<file path="src/rtl/alu_exec.sv">
// rtl/alu_exec.sv - MIPS-style execute ALU with iterative mult/div and HI/LO registers
// Single-cycle ops resolve at acceptance; mult/div iterate WIDTH cycles in MUL/DIV.
module alu_exec #(
    parameter int WIDTH = 32,
    parameter bit MD_EN = 1'b1
) (
    input  logic             clk,
    input  logic             reset,
    input  logic             in_valid,
    output logic             in_ready,
    input  logic [1:0]       aluop,
    input  logic [5:0]       funct,
    input  logic             islog,
    input  logic [WIDTH-1:0] a,
    input  logic [WIDTH-1:0] b,
    output logic             out_valid,
    input  logic             out_ready,
    output logic [WIDTH-1:0] result,
    output logic             cond,
    output logic             illegal,
    output logic [WIDTH-1:0] hi,
    output logic [WIDTH-1:0] lo
);

    localparam int CW = $clog2(WIDTH);

    typedef enum logic [1:0] {IDLE, MUL, DIV, DONE} state_t;
    typedef enum logic [1:0] {K_ONE, K_MUL, K_DIV, K_DIVZ} kind_t;

    state_t           state;
    logic [CW-1:0]    cnt;
    logic [WIDTH-1:0] acc;
    logic [WIDTH-1:0] ml;
    logic [WIDTH-1:0] opnd;
    logic [WIDTH-1:0] hi_r;
    logic [WIDTH-1:0] lo_r;
    logic [WIDTH-1:0] result_r;
    logic             cond_r;
    logic             ill_r;
    logic             out_valid_r;

    kind_t            d_kind;
    logic [WIDTH-1:0] d_res;
    logic             d_cond;
    logic             d_ill;
    logic [WIDTH-1:0] sum;
    logic [WIDTH-1:0] diff;
    logic             a_neg;
    logic             a_zero;

    always_comb begin
        d_kind = K_ONE;
        d_res  = '0;
        d_cond = 1'b0;
        d_ill  = 1'b0;
        sum    = a + b;
        diff   = a - b;
        a_neg  = a[WIDTH-1];
        a_zero = (a == '0);
        case (aluop)
            2'b10: begin
                case (funct)
                    6'b100000: d_res = sum;
                    6'b100010: d_res = diff;
                    6'b100100: d_res = a & b;
                    6'b100101: d_res = a | b;
                    6'b100111: d_res = ~(a | b);
                    6'b101010: d_res = {{(WIDTH-1){1'b0}}, ($signed(a) < $signed(b))};
                    6'b011000: begin
                        if (MD_EN) d_kind = K_MUL;
                        else       d_ill  = 1'b1;
                    end
                    6'b011010: begin
                        if (MD_EN) d_kind = (b == '0) ? K_DIVZ : K_DIV;
                        else       d_ill  = 1'b1;
                    end
                    6'b010000: begin
                        if (MD_EN) d_res = hi_r;
                        else       d_ill = 1'b1;
                    end
                    6'b010010: begin
                        if (MD_EN) d_res = lo_r;
                        else       d_ill = 1'b1;
                    end
                    default: d_ill = 1'b1;
                endcase
            end
            2'b01: begin
                d_res  = diff;
                d_cond = (a == b);
            end
            2'b00: begin
                // Branch compares are signed against zero; only bne returns a value.
                case (funct[3:0])
                    4'b1000: d_res = sum;
                    4'b1100: d_res = a & b;
                    4'b1101: d_res = a | b;
                    4'b0101: begin
                        d_res  = diff;
                        d_cond = (a != b);
                    end
                    4'b0001: d_cond = islog ? ~a_neg : a_neg;
                    4'b0111: d_cond = ~a_neg & ~a_zero;
                    4'b0110: d_cond = a_neg | a_zero;
                    default: d_ill = 1'b1;
                endcase
            end
            default: d_ill = 1'b1;
        endcase
    end

    // One shift-add or restoring-subtract step per cycle on {acc, ml}.
    logic [WIDTH:0]   mul_sum;
    logic [WIDTH-1:0] mul_acc_n;
    logic [WIDTH-1:0] mul_ml_n;
    logic [WIDTH:0]   div_sh;
    logic [WIDTH:0]   div_sub;
    logic             div_ge;
    logic [WIDTH-1:0] div_acc_n;
    logic [WIDTH-1:0] div_ml_n;

    always_comb begin
        mul_sum   = {1'b0, acc} + (ml[0] ? {1'b0, opnd} : {(WIDTH+1){1'b0}});
        mul_acc_n = mul_sum[WIDTH:1];
        mul_ml_n  = {mul_sum[0], ml[WIDTH-1:1]};
        div_sh    = {acc, ml[WIDTH-1]};
        div_sub   = div_sh - {1'b0, opnd};
        div_ge    = (div_sh >= {1'b0, opnd});
        div_acc_n = div_ge ? div_sub[WIDTH-1:0] : div_sh[WIDTH-1:0];
        div_ml_n  = {ml[WIDTH-2:0], div_ge};
    end

    always_ff @(posedge clk or posedge reset) begin
        if (reset) begin
            state       <= IDLE;
            cnt         <= '0;
            acc         <= '0;
            ml          <= '0;
            opnd        <= '0;
            hi_r        <= '0;
            lo_r        <= '0;
            result_r    <= '0;
            cond_r      <= 1'b0;
            ill_r       <= 1'b0;
            out_valid_r <= 1'b0;
        end else begin
            case (state)
                IDLE: begin
                    if (in_valid) begin
                        cnt <= '0;
                        case (d_kind)
                            K_MUL: begin
                                acc   <= '0;
                                ml    <= b;
                                opnd  <= a;
                                state <= MUL;
                            end
                            K_DIV: begin
                                acc   <= '0;
                                ml    <= a;
                                opnd  <= b;
                                state <= DIV;
                            end
                            K_DIVZ: begin
                                hi_r        <= a;
                                lo_r        <= '1;
                                result_r    <= '1;
                                cond_r      <= 1'b0;
                                ill_r       <= 1'b0;
                                out_valid_r <= 1'b1;
                                state       <= DONE;
                            end
                            default: begin
                                result_r    <= d_res;
                                cond_r      <= d_cond;
                                ill_r       <= d_ill;
                                out_valid_r <= 1'b1;
                                state       <= DONE;
                            end
                        endcase
                    end
                end
                MUL: begin
                    acc <= mul_acc_n;
                    ml  <= mul_ml_n;
                    cnt <= cnt + 1'b1;
                    if (cnt == CW'(WIDTH-1)) begin
                        hi_r        <= mul_acc_n;
                        lo_r        <= mul_ml_n;
                        result_r    <= mul_ml_n;
                        cond_r      <= 1'b0;
                        ill_r       <= 1'b0;
                        out_valid_r <= 1'b1;
                        state       <= DONE;
                    end
                end
                DIV: begin
                    acc <= div_acc_n;
                    ml  <= div_ml_n;
                    cnt <= cnt + 1'b1;
                    if (cnt == CW'(WIDTH-1)) begin
                        hi_r        <= div_acc_n;
                        lo_r        <= div_ml_n;
                        result_r    <= div_ml_n;
                        cond_r      <= 1'b0;
                        ill_r       <= 1'b0;
                        out_valid_r <= 1'b1;
                        state       <= DONE;
                    end
                end
                default: begin
                    if (out_ready) begin
                        out_valid_r <= 1'b0;
                        state       <= IDLE;
                    end
                end
            endcase
        end
    end

    assign in_ready  = (state == IDLE);
    assign out_valid = out_valid_r;
    assign result    = result_r;
    assign cond      = cond_r;
    assign illegal   = ill_r;
    assign hi        = MD_EN ? hi_r : '0;
    assign lo        = MD_EN ? lo_r : '0;

endmodule

</file>
<file path="config.mk">
export PLATFORM = ihp-sg13g2
export DESIGN_NAME = alu_exec
export DESIGN_NICKNAME = d
export VERILOG_FILES = /design/src/rtl/alu_exec.sv
export SDC_FILE = /design/constraint.sdc
export NUM_CORES = 1
export LEC_CHECK = 0
export ABC_AREA = 1
export BUFFER_PORTS_ARGS = -buffer_cell sg13g2_buf_2
export CAP_MARGIN = 20
export CORE_UTILIZATION = 45
export DETAILED_ROUTE_END_ITERATION = 8
export PLACE_DENSITY = 0.61
export SLEW_MARGIN = 20
export SYNTH_ARGS = -nofsm -noshare
export SYNTH_HDL_FRONTEND = slang
export SYNTH_SLANG_ARGS = --single-unit
</file>
<file path="constraint.sdc">
create_clock -name clk -period 5.6 [get_ports clk]
set_input_delay 0.56 -clock clk [delete_from_list [all_inputs] [get_ports clk]]
set_output_delay 0.56 -clock clk [all_outputs]
set_load 0.02 [all_outputs]
</file>
# Word level (Yosys, flattened, before mapping)
# Index checks and enable logic that the tools add are counted.
# Widths: inputs -> output; s select.
word_totals:
  regBits: 202
  wordCells: 134
classes:
  bitwise: 7
  order_cmp: 2
  reduce_logical: 21
  n_mux: 53
  eq_ne: 35
  add_sub_neg: 5
op_table:
  columns: ["op", "count"]
  rows:
  - ["$pmux 32 s3", 6]
  - ["$mux 32", 14]
  - ["$pmux 32 s8", 1]
  - ["$pmux 32 s2", 3]
  - ["$pmux 32 s4", 1]
  - ["$logic_not 32->1", 2]
  - ["$sub 32x32->32", 2]
  - ["$eq 6x6->1 const B", 6]
  - ["$add 32x32->33", 1]
  - ["$ge 33x32->1", 1]
  - ["$add 32x32->32", 1]
  - ["$and 32x32->32", 1]
  - ["$eq 32x32->1", 1]
  - ["$lt 32x32->1", 1]
  - ["$ne 32x32->1", 1]
  - ["$not 32->32", 1]
  - ["$or 32x32->32", 1]
  - ["$eq 6x5->1 const B", 4]
  - ["$eq 4x3->1 const B", 3]
  - ["$eq 4x4->1 const B", 3]
  - ["$pmux 1 s2", 6]
  - ["$pmux 2 s2", 3]
  - ["$reduce_and 3->1", 4]
  - ["$mux 1", 11]
  - ["25 further kinds", 45]

# Depth between registers and ports, before layout
# Gate-level depths: netlist (run 1).
logic_depth:
  ltp_word: 9
  mapped_depth: 45
  ltp_nobuf: 44

# Least setup slack after synthesis (run 1)
# Ideal clock, no wire load.
synth_path:
  kind: "input port to flip-flop"
  startpoint: "in a[0]"
  endpoint: "reg result_r[31] (netlist: result[31])"
  path_stages: 36
  slack_ps: 2516
  required_time_ps: 5482
  n_path_buf: 1
  t_arrival_ps: 2966
  cell_sequence: "buf_16 > nand2_2 > inv_4 > a21oi_2 > a21oi_2 > inv_4 > o21ai_1 > nand2_2 > nand3_1 > nand3_1 > nand2_2 > nand3_1 > nand2b_2 > nand3_1 > nand2b_2 > nand3_1 > nand2_2 > nand3_1 > nand2_2 > nand3_1 > nand2_2 > nand3_1 > nand2_2 > nand3_1 > nand2_2 > nand3_1 > nand2_2 > nand3_1 > nand2_2 > nand3_1 > nand2_1 > nand2_2 > nand3_1 > nand2_2 > nand2_2 > nand2_2"
synth_via:
  elab_chain_cells: 6
  word_cells_on_any_way: 8
synth_lines:
  columns: ["item", "line_no", "source"]
  rows:
  - ["start, declared", "14", "input logic [WIDTH-1:0] a,"]
  - ["$sub 32x32->32 or $add 32x32->32 (tied branches)", "57, 56", null]
  - ["$pmux 32 s8 or $pmux 32 s4 (tied branches)", "62, 94", null]
  - ["$pmux 32 s3 *", "60", "case (aluop)"]
  - ["$pmux 32 s2 *", "151", "case (d_kind)"]
  - ["$mux 32 *", "149", "if (in_valid) begin"]
  - ["$pmux 32 s3 *", "147", "case (state)"]
  - ["end signal, assigned", "174", "result_r <= d_res;"]
  - ["end signal, assigned", "190", "result_r <= mul_ml_n;"]
  - ["end signal, assigned", "204", "result_r <= div_ml_n;"]
  - ["end, declared", "37", "logic [WIDTH-1:0] result_r;"]
# Every way passes the cells marked *; elsewhere a longest branch is shown, timed or not. The select of a mux whose other input is x is not followed.
# A chain may end at the register's enable or synchronous reset.

# Final worst setup path (run 1)
layout_path:
  startpoint: "reg ml[31]"
  endpoint: "reg hi_r[7] (netlist: hi[7])"
layout_via:
  elab_chain_cells: 4
  word_cells_on_any_way: 5
layout_lines:
  columns: ["item", "line_no", "source"]
  rows:
  - ["start, declared", "33", "logic [WIDTH-1:0] ml;"]
  - ["start signal, assigned", "185", "ml <= mul_ml_n;"]
  - ["start signal, assigned", "199", "ml <= div_ml_n;"]
  - ["$sub 32x32->32 or $ge 33x32->1 (tied branches)", "127, 128", null]
  - ["$mux 32 *", "129", "div_acc_n = div_ge ? div_sub[WIDTH-1:0] : div_sh[WIDTH-1:0];"]
  - ["$mux 32 *", "201", "if (cnt == CW'(WIDTH-1)) begin"]
  - ["$pmux 32 s3 *", "147", null]
  - ["end signal, assigned", "188", "hi_r <= mul_acc_n;"]
  - ["end signal, assigned", "202", "hi_r <= div_acc_n;"]
  - ["end, declared", "35", "logic [WIDTH-1:0] hi_r;"]
# Marked as above.

==> metrics.md, run 1 <==
| Metric | Value |
|---|---|
| Post-CTS setup buffers | `0` |
| Slowest CP cell | `dfrbpq_1` |
| Pre-CTS setup slack | `1.66 ns` |
| Min Tclk post-route | `3.87 ns` |
| DRC violations left | `0` |
| Final Skew | `0.0185 ns` |
| Buffers plus inverters on the worst setup path | `4` |
| First-pass GRT wire length | `150000 microns` |
| Core Util, Final | `47.5%` |
| Starting Density | `45.7%` |
| Post-detail-place hpwl | `85200 microns` |
| Most frequent cells in the layout | `460 x nand2_1, 322 x inv_1, 302 x o21ai_1` |
| Hold_buf cts | `0` |
| Max-fanout violation count | `0` |
| Clk root buf | `buf_8` |
| Num rows | `a little over 70` |
| Syn nets | `2965` |
| Final WL | `103000 microns` |
| Drt first pass iters | `5` |
| Grt total ovfl | `0` |
| Via density | `6.81` |
| Vias in the first global route | `20.1k` |
| Final worst path period share | `69.1%` |
| FF+latch count, synth | `202` |
| CTS tree | `done` |
| CP arrival | `4.09 ns` |
| Initial antenna violation count | `0` |
| Worst-path clk slew | `0.03 ns` |
| Most common cell after layout, fill and taps aside | `nand2_1` |
| NumNets Final | `about 3.2k` |
| Die Ht | `311 microns` |
| Pwr Density | `244 nW/um^2` |
| Clk Latency, worst-skew pair | `0.35 ns` |
| Unrepaired setup endpoints after global routing | `no` |
| Vias | `21.0k` |
| Area growth, synth to finish | `4.02%` |
| Total track usage | `a little over an eighth` |
| WL per Instance | `33.3 microns` |
| Critical Path Source Type | `flip-flop` |
| Cells after DPL | `between 3k and 4k` |
| Die Span X | `between 300 and 400 microns` |
| Worst min path class | `flip-flop to flip-flop` |
| I/O Buffers | `176` |
| Fin Setup TNS | `0 ns` |
| Post-CTS resize count | `0` |
| Leak | `roughly 2.6 uW` |
| Worst path max stage delay | `0.24 ns` |
| Crit path required time | `5.82 ns` |
| Routability Congestion | `roughly 0.54` |
| ANT cells | `0` |
| Worst Tran Pin Value | `roughly 0.61 ns` |
| Well tap count | `0` |
| CP endpoint kind | `flip-flop` |
| Seq. cell area | `9900 sq um` |
| Synthesized area per cell | `approximately 12 sq um` |
| Max-slew violations | `0` |
| Core area | `75000 sq um` |
| Slew headroom | `75.7%` |
| Synth Cell Area | `34200 sq um` |
| CTS buffer count | `31` |
| Cell family with most CP delay | `simple AND/OR/NAND/NOR gates` |
| Final Hold Vio Count | `0` |
| Final Setup Violations | `0` |
| Synth unique cells | `37` |
| Die area | `96600 sq um` |
| I/O pin cnt | `177` |
| Sequential fraction of the synthesis area | `28.9%` |
| Layout cell share with drive strength beyond 1 | `14.2%` |
| Post-synth top flop | `dfrbpq_1` |
| Max Clock Freq | `0.258 GHz` |
| Syn. warnings | `1` |
| H-tree depth | `2` |
| DRT iter0 DRCs | `1903` |
| Finished Cell Area | `35600 sq um` |
| Fillers | `4726` |
| Syn Inst Count | `2888` |
| Status | `completed` |
| Deepest clock path buffer count | `3` |
| Most frequent CP cell | `nand2_2` |
| Post-DRT Antenna Nets | `0` |
| Max IR drop VDD | `0.00556 V` |
| Fin cells | `3086` |
| CP Max Fanout | `8` |
| Largest net degree at the start of global routing | `9` |
| Max cap viols | `0` |
| Post-DP Area | `34200 sq um` |
| Setup CP Type | `flip-flop to flip-flop` |
| Area of the multi-input gates | `19000 sq um` |
| Clock sink total | `~200` |
| Final worst slack | `between 1.5 and 2 ns` |
## cells by family (layout without fill, tap and decap cells)
kind of cell / Yosys count / count (layout) / share of synthesized area, %
compound gates: 698 / 698 / 19.5
xor+xnor: 46 / 46 / 1.95
buf+inv: 584 / 782 / 15.5
flops: 202 / 202 / 28.9
mux: 23 / 23 / 1.22
simple gates: 1335 / 1335 / 32.9
## routing by layer
metal | wire (microns) | global-route usage [%]
Metal2 | 44900 | 31.0
Metal3 | 47300 | 22.6
Metal4 | 9940 | 1.26
Metal5 | 729 | 0.137
## cell usage after synthesis, types with 6 or more instances
| cell | n | area (sq um) |
|---|---|---|
| nand2_1 | 460 | 3340 |
| inv_4 | 11 | 120 |
| a21oi_2 | 8 | 116 |
| nor2_1 | 293 | 2130 |
| nor2_2 | 47 | 512 |
| buf_1 | 117 | 849 |
| nor3_1 | 54 | 490 |
| o21ai_1 | 302 | 2740 |
| xor2_1 | 7 | 102 |
| buf_16 | 16 | 726 |
| mux2_1 | 23 | 417 |
| nor2b_1 | 40 | 363 |
| nand3b_1 | 30 | 381 |
| a22oi_1 | 87 | 944 |
| nand2_2 | 101 | 1100 |
| and2_1 | 10 | 90.7 |
| inv_2 | 47 | 341 |
| xnor2_1 | 39 | 566 |
| nand3_1 | 197 | 1790 |
| buf_4 | 6 | 87.1 |
| a21oi_1 | 272 | 2470 |
| inv_1 | 322 | 1750 |
| nand2b_1 | 37 | 336 |
| buf_8 | 55 | 1300 |
| dfrbpq_1 | 202 | 9900 |
| nand4_1 | 33 | 359 |
| a21o_1 | 6 | 76.2 |
| a221oi_1 | 23 | 334 |
| nor4_1 | 19 | 207 |
## worst register-to-register path: cells and delay by family, from the launching register on
family	cells	stage delay, ns
compound gates	3	0.37
buf+inv	4	0.74
flops	1	0.24
simple gates	35	2.44
## sequential cells by signal, summed over array words and instances (netlist names)
register   count
out_valid      1
cnt            5
ml            32
acc           32
illegal        1
opnd          32
state          2
result        32
lo            32
cond           1
hi            32
## layout make-up
class	instances	area share, %
clock buffers	34	4.02
inverters	384	6.42
multi-input cells	2102	53.5
flip-flops and latches	202	27.8
repair buffers	364	8.31
## per-stage QoR
step | total power [uW] | hold WS, ns
5_1_grt | 9230 | 0.306
4_1_cts | 8620 | 0.287
3_3_place_gp | 7260 | 0.273
2_1_floorplan | 6260 | 0.262
6_report | 8680 | 0.283
3_5_place_dp | 7320 | 0.279
## path summary, 6_finish.rpt
check | startpoint | end | slack (ns) | cells past startpoint
min in group asynchronous | reset | ml[9] | 0.54 | 2
hold reg to reg | cnt[4] | cnt[4] | 0.28 | 2
hold / removal | cnt[4] | cnt[4] | 0.28 | 2
max in group asynchronous | reset | lo[0] | 3.66 | 7
setup reg to reg | ml[31] | hi[7] | 1.73 | 42
setup / recovery | ml[31] | hi[7] | 1.73 | 42
## report_power, final
part	switching, uW	internal (uW)	total (uW)
sequential	382	2800	3180
combinational	2780	1420	4200
clock	482	813	1300
total	3650	5030	8680
Note: power is estimated with default switching activity, not from simulation.
==> run 2: changes to the inputs <==
--- a/config.mk
+++ b/config.mk
@@ -10,7 +10,7 @@
 export CAP_MARGIN = 20
 export CORE_UTILIZATION = 45
 export DETAILED_ROUTE_END_ITERATION = 8
-export PLACE_DENSITY = 0.61
+export PLACE_DENSITY = 0.63
 export SLEW_MARGIN = 20
 export SYNTH_ARGS = -nofsm -noshare
 export SYNTH_HDL_FRONTEND = slang
==> constraint.sdc (replaced) <==
create_clock -name clk -period 3.2 [get_ports clk]
set_input_delay 0.32 -clock clk [delete_from_list [all_inputs] [get_ports clk]]
set_output_delay 0.32 -clock clk [all_outputs]
set_load 0.02 [all_outputs]
==> run 2 against run 1 <==
The flow now finishes with violations (negative setup slack). Wire length rose by 2.0%. Design area rose by 6.6%. Via count rose by 4.0%. Critical path depth rose by 1. Sequential share of layout area fell by 1.7 points.
==> metrics.md, run 2 (synthesized netlist as in run 1, its figures left out) <==
| Metric | Value |
|---|---|
| Status | `finished, violations left` |
| Failing checks | `negative setup slack` |
| Worst flop-to-flop path startpoint | `opnd[0]` |
| Critical Path Source Type | `flip-flop` |
| Unrepaired setup endpoints after global routing | `yes` |
| Buffers plus inverters on the worst setup path | `5 (+1)` |
| Tot Pwr | `16000 uW (+84%)` |
| Core area | `75000 sq um (unchanged)` |
| Levels on crit path | `43 (+2.4%)` |
| Vias | `21.9k (+4.0%)` |
| WHS Path Cells | `4 (+2)` |
| CP Launch Point | `opnd[0]` |
| Pwr Density | `421 nW/um^2 (+73%)` |
| Hold_buf cts | `0 (unchanged)` |
| Most frequent CP cell | `nand2_2` |
| Max IR drop VDD | `0.0182 V (+230%)` |
| Max-slew violations | `0 (unchanged)` |
| Final Skew | `0.0176 ns (-0.000887 ns)` |
| Area growth, synth to finish | `10.9%` |
| Final Hold Vio Count | `0 (unchanged)` |
| Final worst path period share | `102% (+33 points)` |
| Max-fanout violation count | `0 (unchanged)` |
| Reg2reg path depth | `43 (+2.4%)` |
| Die Span X | `311 microns (unchanged)` |
| Max cap viols | `0 (unchanged)` |
| CP endpoint kind | `flip-flop` |
| CTS buffer count | `31 (unchanged)` |
| Final worst slack | `-0.0670 ns (-1.80 ns)` |
| Clk Latency, worst-skew pair | `0.33 ns (-0.02 ns)` |
| Clock sink total | `202 (unchanged)` |
| Worst min path class | `input pin to flip-flop` |
| Final Setup Violations | `39 (+39)` |
| Worst-path clk slew | `0.03 ns (about the same)` |
| Most frequent cells in the layout | `426 x nand2_1, 390 x buf_1, 319 x inv_1` |
| Worst path max stage delay | `0.19 ns (-0.05 ns)` |
| Layout cell share with drive strength beyond 1 | `16.6% (+2.4 points)` |
| CTS tree | `done` |
| Slew headroom | `77.7% (+2.1 points)` |
| Setup CP Type | `flip-flop to flip-flop` |
| Fillers | `4659 (-1.4%)` |
| H-tree depth | `2 (unchanged)` |
| Routability Congestion | `0.567 (+4.9%)` |
| Via density | `6.59 (-3.3%)` |
| I/O Buffers | `176 (unchanged)` |
| Grt total ovfl | `0 (unchanged)` |
| Starting Density | `45.7% (unchanged)` |
| Leak | `2.48 uW (-4.9%)` |
| Well tap count | `0 (unchanged)` |
| Min Tclk post-route | `3.27 ns (-0.603 ns)` |
| Deepest clock path buffer count | `3 (unchanged)` |
| I/O pin cnt | `177 (unchanged)` |
| Post-detail-place hpwl | `85100 microns (-0.12%)` |
| Max Clock Freq | `0.306 GHz (+18%)` |
| Worst Tran Pin Value | `0.559 ns (-0.0516 ns)` |
| Core Util, Final | `50.7% (+3.2 points)` |
| Die Ht | `311 microns (unchanged)` |
| Die area | `96600 sq um (unchanged)` |
| WL per Instance | `31.6 microns (-5.1%)` |
| Num rows | `72 (unchanged)` |
| Reg2Reg Capture Point | `hi[19]` |
| CP arrival | `3.47 ns (-0.62 ns)` |
| Initial antenna violation count | `0 (unchanged)` |
| Vias in the first global route | `20.7k (+2.9%)` |
| Drt first pass iters | `5 (unchanged)` |
| Cell family with most CP delay | `simple AND/OR/NAND/NOR gates` |
| NumNets Final | `3394 (+7.3%)` |
| Largest net degree at the start of global routing | `9 (unchanged)` |
| ANT cells | `0 (unchanged)` |
| DRC violations left | `0 (unchanged)` |
| First-pass GRT wire length | `152000 microns (+1.9%)` |
| Most common cell after layout, fill and taps aside | `nand2_1` |
| Post-DRT Antenna Nets | `0 (unchanged)` |
| Clk root buf | `buf_8` |
| CP Max Fanout | `8 (unchanged)` |
| Final WL | `105000 microns (+2.0%)` |
| Slowest CP cell | `dfrbpq_2` |
| Reg2reg setup slack | `-0.07 ns (-1.80 ns)` |
| Crit path required time | `3.41 ns (-2.41 ns)` |
| WHS | `0.281 ns (-0.00177 ns)` |
| DRT iter0 DRCs | `1841 (-3.3%)` |
| Critical Path Sink | `hi[19]` |
| Total track usage | `13.6% (+0.12 points)` |
[run 2: cell type report]
cell class	count	area, sq um	share of cell area, %
multi-input combinational	2102	19400	51.0
timing repair buffer	596	4990	13.1
clock buffer	34	1430	3.77
sequential	202	9900	26.1
inverter	384	2300	6.05
[run 2: worst min path at each step]
| stage | endpoint | startpoint |
|---|---|---|
| floorplan | cnt[4] | cnt[4] |
| global placement | cnt[4] | cnt[4] |
| detailed placement | illegal | illegal |
| CTS | state[0] | out_ready |
| global route | lo[15] | reset |
| finish | state[0] | out_ready |
[run 2: through the flow]
stage               TNS [ns]  area [sq um]  worst slack (ns)  std cells
finish                -0.825         38000           -0.0670       3318
global route          -13.55         38000            -0.292       3318
CTS                        0         37300           0.00320       3298
detailed placement    -0.441         35400           -0.0504       3197
global placement     -0.0119         35400          -0.00792       3197
floorplan                  0         34300             0.356       2888
[run 2: worst register-to-register path: cells and delay by family, from the launching register on]
family	cells	stage delay [ns]
buf+inv	5	0.43
simple gates	35	2.30
compound gates	3	0.25
flops	1	0.19
[run 2: where the power goes]
group | internal (uW) | switching (uW) | total, uW
Combinational | 3070 | 5080 | 8150
Clock | 1420 | 817 | 2240
Sequential | 4900 | 696 | 5600
Total | 9390 | 6590 | 16000
[run 2: what timing repair did]
action / CTS / global route
setup buffers: 67 / 39
pin swaps: 3 / 43
endpoints found under the setup margin: 24 / 68
gates resized for setup: 6 / 99
[run 2: per-layer routing]
layer   up-vias  routed length [microns]  global-route usage [%]  part of all wire (%)
Metal2    10129                    47100                    31.4                    45
Metal5        -                      610                   0.113                  0.58
Metal4       49                     9910                    1.69                   9.4
Metal3     1189                    47300                    22.4                    45
Metal1    10488                        -                       -                     -
==> run 3: changes to the inputs <==
--- a/config.mk
+++ b/config.mk
@@ -10,7 +10,7 @@
 export CAP_MARGIN = 20
 export CORE_UTILIZATION = 45
 export DETAILED_ROUTE_END_ITERATION = 8
-export PLACE_DENSITY = 0.63
+export PLACE_DENSITY = 0.61
 export SLEW_MARGIN = 20
 export SYNTH_ARGS = -nofsm -noshare
 export SYNTH_HDL_FRONTEND = slang
==> constraint.sdc (replaced) <==
create_clock -name clk -period 3.5 [get_ports clk]
set_input_delay 0.35 -clock clk [delete_from_list [all_inputs] [get_ports clk]]
set_output_delay 0.35 -clock clk [all_outputs]
set_load 0.02 [all_outputs]
==> run 3 against run 2 <==
The run now ends clean. Register-to-register slack improved by 0.30 ns. Combinational power decreased by 13%. Wire length decreased by 1.2%. Via count decreased by 3.1%. Non-clock buffer count decreased by 166. Sequential cell count unchanged. Clock-buffer cell count unchanged. Sequential share of layout area increased by 1.2 points. Highest routed layer unchanged.
==> metrics.md, run 3 (synthesized netlist as in run 1, its figures left out) <==
| Metric | Value |
|---|---|
| Slowest CP cell | `dfrbpq_1` |
| Layout cell share with drive strength beyond 1 | `15.5% (-1.1 points)` |
| Vias | `21.2k (-3.1%)` |
| Post-DRT Antenna Nets | `0 (unchanged)` |
| Status | `completed` |
| WHS | `0.273 ns (-0.00811 ns)` |
| Well tap count | `0 (unchanged)` |
| I/O Buffers | `176 (unchanged)` |
| Die area | `96600 sq um (unchanged)` |
| Final Skew | `0.0180 ns (+0.000427 ns)` |
| Final worst slack | `0.232 ns (+0.299 ns)` |
| Die Ht | `311 microns (unchanged)` |
| Crit path required time | `3.72 ns (+0.31 ns)` |
| Pre-CTS setup slack | `-0.00180 ns (+0.0486 ns)` |
| Die Span X | `311 microns (unchanged)` |
| Num rows | `72 (unchanged)` |
| Core area | `75000 sq um (unchanged)` |
| Hold_buf cts | `0 (unchanged)` |
| DR WL Metal4 | `9030 microns (-8.9%)` |
| Clk root buf | `buf_8` |
| Cell Int Power | `8280 uW (-12%)` |
| DRC violations left | `0 (unchanged)` |
| Clock sink total | `202 (unchanged)` |
| DRT iter0 DRCs | `1773 (-3.7%)` |
| Fillers | `4731 (+1.5%)` |
| Post-DP Area | `34600 sq um (-2.3%)` |
| Most frequent cells in the layout | `447 x nand2_1, 320 x inv_1, 302 x o21ai_1` |
| Max cap viols | `0 (unchanged)` |
| Most frequent CP cell | `nand2_2` |
| Initial antenna violation count | `0 (unchanged)` |
| CP endpoint kind | `flip-flop` |
| Critical Path Source Type | `flip-flop` |
| Largest net degree at the start of global routing | `9 (unchanged)` |
| Final WL | `104000 microns (-1.2%)` |
| Worst-path clk slew | `0.03 ns (about the same)` |
| Worst path max stage delay | `0.18 ns (about the same)` |
| Leak | `2.57 uW (+3.5%)` |
| Final Setup Violations | `0 (-100%)` |
| Starting Density | `45.7% (unchanged)` |
| Slew headroom | `80.7% (+2.9 points)` |
| CTS tree | `done` |
| CTS buffer count | `31 (unchanged)` |
| Min Tclk post-route | `3.27 ns (+0.000810 ns)` |
| ANT cells | `0 (unchanged)` |
| I/O pin cnt | `177 (unchanged)` |
| Metal3 wire len | `47500 microns (+0.34%)` |
| Final Hold Vio Count | `0 (unchanged)` |
| Clk Latency, worst-skew pair | `0.34 ns (about the same)` |
| Worst Tran Pin Value | `0.485 ns (-0.0734 ns)` |
| Worst min path class | `input pin to flip-flop` |
| Max Clock Freq | `0.306 GHz (about the same)` |
| Drt first pass iters | `5 (unchanged)` |
| Vias in the first global route | `20.0k (-3.3%)` |
| Total track usage | `13.6% (-0.077 points)` |
| NumNets Final | `3228 (-4.9%)` |
| CP Max Fanout | `7 (-1)` |
| WL per Instance | `32.9 microns (+4.0%)` |
| First-pass GRT wire length | `150000 microns (-1.6%)` |
| CP arrival | `3.49 ns (+0.02 ns)` |
| Grt total ovfl | `0 (unchanged)` |
| Setup CP Type | `flip-flop to flip-flop` |
| Max-fanout violation count | `0 (unchanged)` |
| Sequential Power Share | `35.8% (+0.8 points)` |
| Via density | `6.72 (+2.0%)` |
| Post-detail-place hpwl | `85300 microns (+0.28%)` |
| Area growth, synth to finish | `6.20%` |
| Pwr Density | `391 nW/um^2 (-7.2%)` |
| Sw Pwr | `5930 uW (-10%)` |
| H-tree depth | `2 (unchanged)` |
| Final worst path period share | `93.4% (-8.7 points)` |
| Routed length on Metal2 | `46600 microns (-1.1%)` |
| Routability Congestion | `0.556 (-1.9%)` |
| Deepest clock path buffer count | `3 (unchanged)` |
| Max-slew violations | `0 (unchanged)` |
| Max IR drop VDD | `0.0104 V (-43%)` |
| Combinational power share | `49.6% (-1.4 points)` |
| Clock power frac | `14.6% (+0.6 points)` |
| Finished Cell Area | `36400 sq um (-4.3%)` |
| Most common cell after layout, fill and taps aside | `nand2_1` |
| Switching Share | `41.7% (+0.48 points)` |
==> run 3: cell count changes in the layout (fill, tap and decap cells not counted), moves of 9 or more <==
cell | before | now
buf_1 | 390 | 232
a21oi_1 | 249 | 272
a21oi_2 | 31 | 8
nand2_1 | 426 | 447
nand2_2 | 135 | 114
nor2_1 | 277 | 286
nor2_2 | 63 | 54
==> run 3: worst paths after layout <==
check	to	slack, ns	cells after the start	startpoint
setup / recovery	hi[20]	0.23	41	opnd[1]
hold / removal	state[0]	0.27	4	out_ready
setup reg to reg	hi[20]	0.23	41	opnd[1]
hold reg to reg	cnt[4]	0.29	2	cnt[4]
max in group asynchronous	cnt[1]	2.08	6	reset
min in group asynchronous	ml[7]	0.35	2	reset
==> run 3: worst max-delay path: cells and delay by family (launching register included) <==
kind / cells / cell delay, ns
flops: 1 / 0.18
simple gates: 35 / 2.37
compound gates: 3 / 0.31
buf+inv: 3 / 0.28
==> run 3: power groups by stage <==
| stage | Combinational, uW | Clock, uW | Sequential [uW] |
|---|---|---|---|
| after floorplan | 4910 | 0 | 5080 |
| after global placement | 6690 | 0 | 5080 |
| after detailed placement | 6770 | 0 | 5090 |
| after CTS | 6810 | 2070 | 5070 |
| after global routing | 7760 | 2160 | 5170 |
| final | 7050 | 2080 | 5080 |
==> run 3: through the flow <==
step,setup TNS [ns],power [uW],util [%],instances
finish,0,14200,48.5,3152
detailed placement,-0.00180,11900,46.1,3090
global route,-0.198,15100,48.5,3152
global placement,0,11800,46.1,3090
CTS,0,14000,48.0,3124
floorplan,0,10000,-,2888
==> run 3: cell type report <==
type                            count  area [sq um]  share of cell area [%]
Clock buffer                       34          1430                    3.94
Timing Repair Buffer              430          3620                    9.95
Inverter                          384          2290                    6.30
Multi-Input combinational cell   2102         19100                    52.6
Sequential cell                   202          9900                    27.2
==> run 3: timing repair <==
| item | in CTS | in global routing |
|---|---|---|
| setup endpoints to repair | 0 | 53 |
| gates resized for setup | 0 | 34 |
| setup buffers | 0 | 28 |
==> run 3: routing by layer <==
metal   track usage, %  share of wire [%]  vias to the layer above
Metal1               -                  -                    10163
Metal2            31.2                 45                     9837
Metal3            22.6                 46                     1140
Metal4            1.27                8.7                       46
Metal5          0.0528               0.57                        -
